[src/rtl/video_pkg.sv]
// Shared types and default sizing for the ls194 pixel shift chain control path.
// Mode encodings match the ls194 s1/s0 select pins.
package video_pkg;

  localparam int DEF_DATA_WIDTH = 8;
  localparam int DEF_DOTS       = 7;
  localparam int DEF_FIFO_DEPTH = 2;

  typedef enum logic [1:0] {
    MODE_HOLD = 2'b00,
    MODE_SHR  = 2'b10,
    MODE_LOAD = 2'b11
  } ls194_mode_e;

  typedef enum logic {
    IDLE  = 1'b0,
    SHIFT = 1'b1
  } seq_state_e;

endpackage

[src/rtl/byte_fifo.sv]
// Small synchronous byte buffer with flush.
// The head entry is presented combinationally so the sequencer can load it on the same edge it pops.
module byte_fifo #(
  parameter int DATA_WIDTH = 8,
  parameter int FIFO_DEPTH = 2
) (
  input  logic                  clk,
  input  logic                  rst_n,
  input  logic                  flush_i,
  input  logic                  push_i,
  input  logic                  pop_i,
  input  logic [DATA_WIDTH-1:0] wdata_i,
  output logic [DATA_WIDTH-1:0] rdata_o,
  output logic                  full_o,
  output logic                  empty_o
);

  localparam int AW = (FIFO_DEPTH > 1) ? $clog2(FIFO_DEPTH) : 1;
  localparam logic [AW-1:0] PTR_ONE  = AW'(1);
  localparam logic [AW:0]   CNT_ONE  = (AW+1)'(1);
  localparam logic [AW:0]   CNT_FULL = (AW+1)'(FIFO_DEPTH);

  logic [DATA_WIDTH-1:0] mem_q [FIFO_DEPTH];
  logic [AW-1:0]         wr_ptr_q, wr_ptr_d;
  logic [AW-1:0]         rd_ptr_q, rd_ptr_d;
  logic [AW:0]           count_q, count_d;
  logic                  push_ok, pop_ok;

  assign full_o  = (count_q == CNT_FULL);
  assign empty_o = (count_q == '0);
  assign rdata_o = mem_q[rd_ptr_q];

  // Overflow/underflow requests are ignored rather than corrupting the pointers.
  assign push_ok = push_i & ~full_o & ~flush_i;
  assign pop_ok  = pop_i & ~empty_o & ~flush_i;

  always_comb begin
    wr_ptr_d = wr_ptr_q;
    rd_ptr_d = rd_ptr_q;
    count_d  = count_q;
    if (flush_i) begin
      wr_ptr_d = '0;
      rd_ptr_d = '0;
      count_d  = '0;
    end else begin
      if (push_ok) wr_ptr_d = wr_ptr_q + PTR_ONE;
      if (pop_ok)  rd_ptr_d = rd_ptr_q + PTR_ONE;
      case ({push_ok, pop_ok})
        2'b10:   count_d = count_q + CNT_ONE;
        2'b01:   count_d = count_q - CNT_ONE;
        default: count_d = count_q;
      endcase
    end
  end

  always_ff @(posedge clk or negedge rst_n) begin
    if (!rst_n) begin
      wr_ptr_q <= '0;
      rd_ptr_q <= '0;
      count_q  <= '0;
    end else begin
      wr_ptr_q <= wr_ptr_d;
      rd_ptr_q <= rd_ptr_d;
      count_q  <= count_d;
    end
  end

  always_ff @(posedge clk) begin
    if (push_ok) mem_q[wr_ptr_q] <= wdata_i;
  end

endmodule

[src/rtl/ls194_load_sequencer.sv]
// Feeds buffered video bytes into a downstream ls194 shift chain, LSB-first, DOTS dots per byte.
// Mode selects are decoded from registered state so the chain samples them on the edge we advance.
module ls194_load_sequencer
  import video_pkg::*;
#(
  parameter int DATA_WIDTH = DEF_DATA_WIDTH,
  parameter int DOTS       = DEF_DOTS,
  parameter int FIFO_DEPTH = DEF_FIFO_DEPTH
) (
  input  logic                  Clk,
  input  logic                  clear,
  input  logic                  dot_en,
  input  logic                  flush,
  input  logic                  in_valid,
  input  logic [DATA_WIDTH-1:0] in_data,
  output logic                  in_ready,
  output logic [DATA_WIDTH-1:0] p,
  output logic                  s1,
  output logic                  s0,
  output logic                  SLSI,
  output logic                  SRSI,
  output logic                  busy,
  output logic                  underrun
);

  localparam int CW = $clog2(DATA_WIDTH) + 1;
  localparam logic [CW-1:0] LAST_DOT = CW'(DOTS - 1);
  localparam logic [CW-1:0] CNT_ONE  = CW'(1);

  seq_state_e            state_q, state_d;
  logic [CW-1:0]         dot_cnt_q, dot_cnt_d;
  ls194_mode_e           mode;
  logic                  fifo_push, fifo_pop, fifo_full, fifo_empty;
  logic [DATA_WIDTH-1:0] fifo_head;

  byte_fifo #(
    .DATA_WIDTH (DATA_WIDTH),
    .FIFO_DEPTH (FIFO_DEPTH)
  ) u_fifo (
    .clk     (Clk),
    .rst_n   (clear),
    .flush_i (flush),
    .push_i  (fifo_push),
    .pop_i   (fifo_pop),
    .wdata_i (in_data),
    .rdata_o (fifo_head),
    .full_o  (fifo_full),
    .empty_o (fifo_empty)
  );

  assign in_ready  = ~fifo_full;
  assign fifo_push = in_valid & in_ready & ~flush;

  always_comb begin
    state_d   = state_q;
    dot_cnt_d = dot_cnt_q;
    mode      = MODE_HOLD;
    p         = '0;
    fifo_pop  = 1'b0;
    underrun  = 1'b0;
    if (flush) begin
      state_d   = IDLE;
      dot_cnt_d = '0;
      if (dot_en) mode = MODE_LOAD;
    end else if (dot_en) begin
      case (state_q)
        IDLE: begin
          // Loading zeros while idle keeps the chain blank.
          mode = MODE_LOAD;
          if (!fifo_empty) begin
            p         = fifo_head;
            fifo_pop  = 1'b1;
            dot_cnt_d = '0;
            state_d   = SHIFT;
          end
        end
        SHIFT: begin
          if (dot_cnt_q < LAST_DOT) begin
            mode      = MODE_SHR;
            dot_cnt_d = dot_cnt_q + CNT_ONE;
          end else begin
            mode      = MODE_LOAD;
            dot_cnt_d = '0;
            if (!fifo_empty) begin
              p        = fifo_head;
              fifo_pop = 1'b1;
            end else begin
              underrun = 1'b1;
              state_d  = IDLE;
            end
          end
        end
        default: state_d = IDLE;
      endcase
    end
  end

  always_ff @(posedge Clk or negedge clear) begin
    if (!clear) begin
      state_q   <= IDLE;
      dot_cnt_q <= '0;
    end else begin
      state_q   <= state_d;
      dot_cnt_q <= dot_cnt_d;
    end
  end

  assign {s1, s0} = mode;
  assign SLSI     = 1'b0;
  assign SRSI     = 1'b0;
  assign busy     = (state_q == SHIFT);

endmodule

[config.mk]
export PLATFORM = ihp-sg13g2
export DESIGN_NAME = ls194_load_sequencer
export DESIGN_NICKNAME = d
export VERILOG_FILES = /design/src/rtl/video_pkg.sv /design/src/rtl/byte_fifo.sv /design/src/rtl/ls194_load_sequencer.sv
export SDC_FILE = /design/constraint.sdc
export NUM_CORES = 1
export LEC_CHECK = 0
export BUFFER_PORTS_ARGS = -buffer_cell sg13g2_buf_2
export CORE_MARGIN = 20
export CORE_UTILIZATION = 49
export DETAILED_ROUTE_END_ITERATION = 12
export MAX_ROUTING_LAYER = Metal4
export PLACE_DENSITY = 0.77
export SETUP_SLACK_MARGIN = 0.15
export SKIP_LAST_GASP = 1
export SLEW_MARGIN = 15
export SYNTH_ARGS = -nofsm -noshare
export SYNTH_HDL_FRONTEND = slang
export SYNTH_SLANG_ARGS = --single-unit
[constraint.sdc]
create_clock -name Clk -period 1.18 [get_ports Clk]
set_clock_uncertainty 0.15 [all_clocks]
set_input_delay 0.177 -clock Clk [delete_from_list [all_inputs] [get_ports Clk]]
set_output_delay 0.177 -clock Clk [all_outputs]
set_load 0.01 [all_outputs]
==> report_table.html <==
<table>
<tr><th>Metric</th><th>Value</th></tr>
<tr><th colspan="2">Run status</th></tr>
<tr><td>Run status</td><td>finished, violations left</td></tr>
<tr><td>Violated checks</td><td>negative setup slack</td></tr>
<tr><th colspan="2">Placed design</th></tr>
<tr><td>Final weighted congestion in routability-driven placement</td><td>0.6071</td></tr>
<tr><td>Detail Placement HPWL</td><td>slightly below 3 mm</td></tr>
<tr><td>Number of buffers inserted by port buffering</td><td>25</td></tr>
<tr><td>Placed cells</td><td>166</td></tr>
<tr><th colspan="2">Timing</th></tr>
<tr><td>Count of final max-slew check failures</td><td>0</td></tr>
<tr><td>Pins over their fanout limit</td><td>0</td></tr>
<tr><td>Count of final setup violators</td><td>12</td></tr>
<tr><td>Unrepaired setup endpoints after global routing</td><td>true</td></tr>
<tr><td>Count of final hold-check violations</td><td>0</td></tr>
<tr><td>Max_slew headroom</td><td>0.9371</td></tr>
<tr><td>Setup WS post-layout</td><td>-0.05465 ns</td></tr>
<tr><td>Post-route clock period utilization</td><td>1.046</td></tr>
<tr><td>Transition time at the pin with the least slew margin</td><td>0.1577 ns</td></tr>
<tr><td>Worst hold slack</td><td>0.008758 ns</td></tr>
<tr><td>Tmin final</td><td>around 1.2 ns</td></tr>
<tr><td>Highest clock rate</td><td>~0.8 GHz</td></tr>
<tr><th colspan="2">Setup path</th></tr>
<tr><td>Setup slack of the most critical reg-to-reg path</td><td>-0.05 ns</td></tr>
<tr><td>Highest cell delay on the worst timing path</td><td>roughly 0.21 ns</td></tr>
<tr><td>Critical path arrival</td><td>between 1 and 1.5 ns</td></tr>
<tr><td>Worst path most repeated cell</td><td>buf_1</td></tr>
<tr><td>Startpoint class of the critical path</td><td>flop</td></tr>
<tr><td>Worst EP required</td><td>about 1.1 ns</td></tr>
<tr><td>Class of the most critical setup path</td><td>reg -&gt; reg</td></tr>
<tr><td>Crit end category</td><td>flop</td></tr>
<tr><td>Worst-path cell chain</td><td>nand2_2 &gt; nand2_2 &gt; buf_1 &gt; buf_1 &gt; buf_1 &gt; buf_1 &gt; buf_1 &gt; buf_1 &gt; buf_1 &gt; nor3_2 &gt; a21o_1</td></tr>
<tr><td>Slowest cell on the critical path</td><td>dfrbpq_2</td></tr>
<tr><td>Critical path fanouts, max</td><td>2</td></tr>
<tr><th colspan="2">Clock tree</th></tr>
<tr><td>Clk sinks</td><td>24</td></tr>
<tr><td>Largest buffer count on any clock path</td><td>2</td></tr>
<tr><td>TritonCTS clock tree</td><td>built</td></tr>
<tr><td>Clock root buffer master</td><td>buf_2</td></tr>
<tr><td>H-tree levels</td><td>2</td></tr>
<tr><td>TritonCTS Buffers</td><td>5</td></tr>
<tr><td>Latest clock arrival within the worst-skew pair</td><td>~0.2 ns</td></tr>
<tr><td>Clk slew on worst S/H paths</td><td>0.07 ns</td></tr>
<tr><th colspan="2">Drt</th></tr>
<tr><td>Via count</td><td>1032</td></tr>
<tr><td>Via-per-instance ratio</td><td>5.375</td></tr>
<tr><td>Mean routed wirelength per cell</td><td>about 22 um</td></tr>
<tr><td>DR pass1 iterations</td><td>4</td></tr>
<tr><td>DRT antenna net count</td><td>0</td></tr>
<tr><td>Routed wire length</td><td>approximately 4.2 mm</td></tr>
<tr><td>Post-route DRC</td><td>0</td></tr>
<tr><td>Number of violations reported at the end of detailed-routing iteration 0</td><td>71</td></tr>
<tr><th colspan="2">Cells and area</th></tr>
<tr><td>Top library cells by usage in the layout, fill and taps aside</td><td>32 x buf_2, 18 x dfrbpq_1, 17 x buf_1</td></tr>
<tr><td>Multi-input gate area</td><td>roughly 1000 um^2</td></tr>
<tr><td>Share of cells above drive strength 1</td><td>0.3333</td></tr>
<tr><td>Number of cells in the finished layout apart from fillers</td><td>192</td></tr>
<tr><td>Antenna Diode Count</td><td>0</td></tr>
<tr><td>Area taken by flip-flops and latches</td><td>about 1200 um^2</td></tr>
<tr><td>Area growth from synthesis to layout</td><td>33.06%</td></tr>
<tr><td>Filler cell count</td><td>around 220</td></tr>
<tr><td>Most common cell after layout, fill and taps aside</td><td>buf_2</td></tr>
<tr><td>Final nets</td><td>between 200 and 250</td></tr>
<tr><th colspan="2">Die</th></tr>
<tr><td>Ports</td><td>28</td></tr>
<tr><td>Floorplan die width</td><td>about 110 um</td></tr>
<tr><td>Starting density of the core</td><td>0.5160</td></tr>
<tr><td>Die Ht</td><td>between 100 and 150 um</td></tr>
<tr><td>Full die area</td><td>11540 um^2</td></tr>
<tr><td>Total number of placement rows</td><td>17</td></tr>
<tr><td>Core footprint</td><td>4318 um^2</td></tr>
<tr><td>Number of well-tap cells placed</td><td>0</td></tr>
<tr><th colspan="2">Logic synthesis</th></tr>
<tr><td>Share of the synthesized area in the top cell type</td><td>0.5277</td></tr>
<tr><td>Synthesis Warnings</td><td>1</td></tr>
<tr><td>Post-synthesis cell type count</td><td>28</td></tr>
<tr><td>Yosys top cell by area</td><td>dfrbpq_1</td></tr>
<tr><td>Sequential cell area fraction in the yosys report</td><td>0.5277</td></tr>
<tr><td>Leading cell types by total area after synthesis</td><td>dfrbpq_1 53%, mux2_1 13%, nor2_1 5.2%, a21oi_1 4.1%, nor2b_1 3.7%</td></tr>
<tr><td>Post-Syn Instances</td><td>around 130</td></tr>
<tr><td>Yosys reg bits</td><td>24</td></tr>
<tr><td>Mean post-synth cell area</td><td>about 18 um^2</td></tr>
<tr><td>Area of the mapped netlist</td><td>between 2000 and 2500 um^2</td></tr>
<tr><th colspan="2">Global route</th></tr>
<tr><td>Number of antenna violations at the first check in global routing</td><td>0</td></tr>
<tr><td>Total congestion overflow after global routing</td><td>0</td></tr>
<tr><td>Largest net degree at the start of global routing</td><td>9</td></tr>
<tr><td>Overall global routing resource usage</td><td>0.07608</td></tr>
<tr><td>Wire length of the first global-routing pass</td><td>6.588 mm</td></tr>
<tr><td>Via count of the first global-routing pass</td><td>roughly 1100</td></tr>
<tr><th colspan="2">Run</th></tr>
<tr><td>Number of violations of the max-capacitance limit</td><td>0</td></tr>
<tr><th colspan="2">Power</th></tr>
<tr><td>Static Leak</td><td>approximately 0.10 uW</td></tr>
<tr><td>PD cells</td><td>between 600 and 700 nW/um^2</td></tr>
<tr><td>Maximum resistive drop on vdd</td><td>4.188 mV</td></tr>
<tr><th colspan="2">Hold path</th></tr>
<tr><td>Type of the most critical hold path</td><td>in -&gt; reg</td></tr>
</table>
-- synth_stat cells (all sizes together) --
cell type  instances
dfrbpq            24
mux2              16
nor2              16
a21oi             10
nor2b              9
buf                8
nand2b             6
o21ai              6
inv                5
nand2              4
nor3               4
nand3              3
a21o               2
a221oi             2
a22oi              1
and2               1
and4               1
nand4              1
nor4               1
or3                1
tiehi              1
tielo              1
xnor2              1
xor2               1
-- kinds of logic after synthesis --
family,count (synthesis),synth area share
AOI/OAI and AO/OA,21,0.09445
xor gates and xnor gates,2,0.01303
buffers and inverters,13,0.03909
DFF,24,0.5277
muxes,16,0.1303
other,2,0.006515
and+or+nand+nor,47,0.1889
-- power by group --
group | internal [uW] | switching [uW] | total, uW
clock network | 113 | 171 | 284
logic | 191 | 130 | 322
registers | 1320 | 61.6 | 1380
-- timing repair --
item / CTS / global route
hold endpoints to repair: 2 / 3
gates resized for setup: 24 / 5
setup buffers: 13 / 1
pin swaps: 13 / 8
endpoints found under the setup margin: 26 / 33
hold buffers: 1 / 3
-- area by class of cell --
cell class,count,area share
Clock buffer,8,0.02264
Tie cell,18,0.04406
Multi-Input combinational cell,86,0.3421
Sequential cell,24,0.4002
Timing Repair Buffer,51,0.1805
Inverter,5,0.01040
-- worst paths after layout --
kind,from,endpoint,cells after the start
min reg2reg,u_fifo.mem_q[0][0]$_DFFE_PP_,u_fifo.mem_q[0][0]$_DFFE_PP_,1
max reg2reg,dot_cnt_q[2]$_DFFE_PN0P_,dot_cnt_q[0]$_DFFE_PN0P_,11
min in group asynchronous,clear,dot_cnt_q[1]$_DFFE_PN0P_,1
max,dot_cnt_q[2]$_DFFE_PN0P_,dot_cnt_q[0]$_DFFE_PN0P_,11
max in group asynchronous,clear,u_fifo.wr_ptr_q$_DFFE_PN0P_,1
min,in_data[3],u_fifo.mem_q[1][3]$_DFFE_PP_,2
-- metrics by stage --
stage | setup TNS (ns) | util | worst slack (ns) | power [uW] | area [um^2]
2_1_floorplan | 0 | - | 0.07086 | 1586 | 2348
3_3_place_gp | 0 | 0.6021 | 0.08302 | 1658 | 2600
3_5_place_dp | 0 | 0.6021 | 0.06019 | 1674 | 2600
4_1_cts | -0.4294 | 0.6664 | -0.05201 | 1980 | 2878
5_1_grt | -1.238 | 0.6866 | -0.1157 | 2066 | 2965
6_report | -0.4519 | 0.6866 | -0.05465 | 1985 | 2965
-- sequential cells by signal, summed over array words and instances, names as in the netlist --
signal           flops
busy                 1
u_fifo.wr_ptr_q      1
dot_cnt_q            3
u_fifo.rd_ptr_q      1
u_fifo.count_q       2
u_fifo.mem_q        16
-- layer usage --
layer,global-route usage,vias up,wire length [um]
Metal4,0,0,127
Metal5,-,-,0
Metal3,0.07805,31,1685
Metal2,0.1495,446,2430
Metal1,-,555,-
-- critical path, delay by kind of cell, from the launching register on --
family / cells / cell delay [ns]
buffers and inverters: 7 / 0.46
AND/OR/NAND/NOR: 3 / 0.20
flip-flops: 1 / 0.21
AO/OA/AOI/OAI: 1 / 0.10
Note: power is estimated with default switching activity, not from simulation.
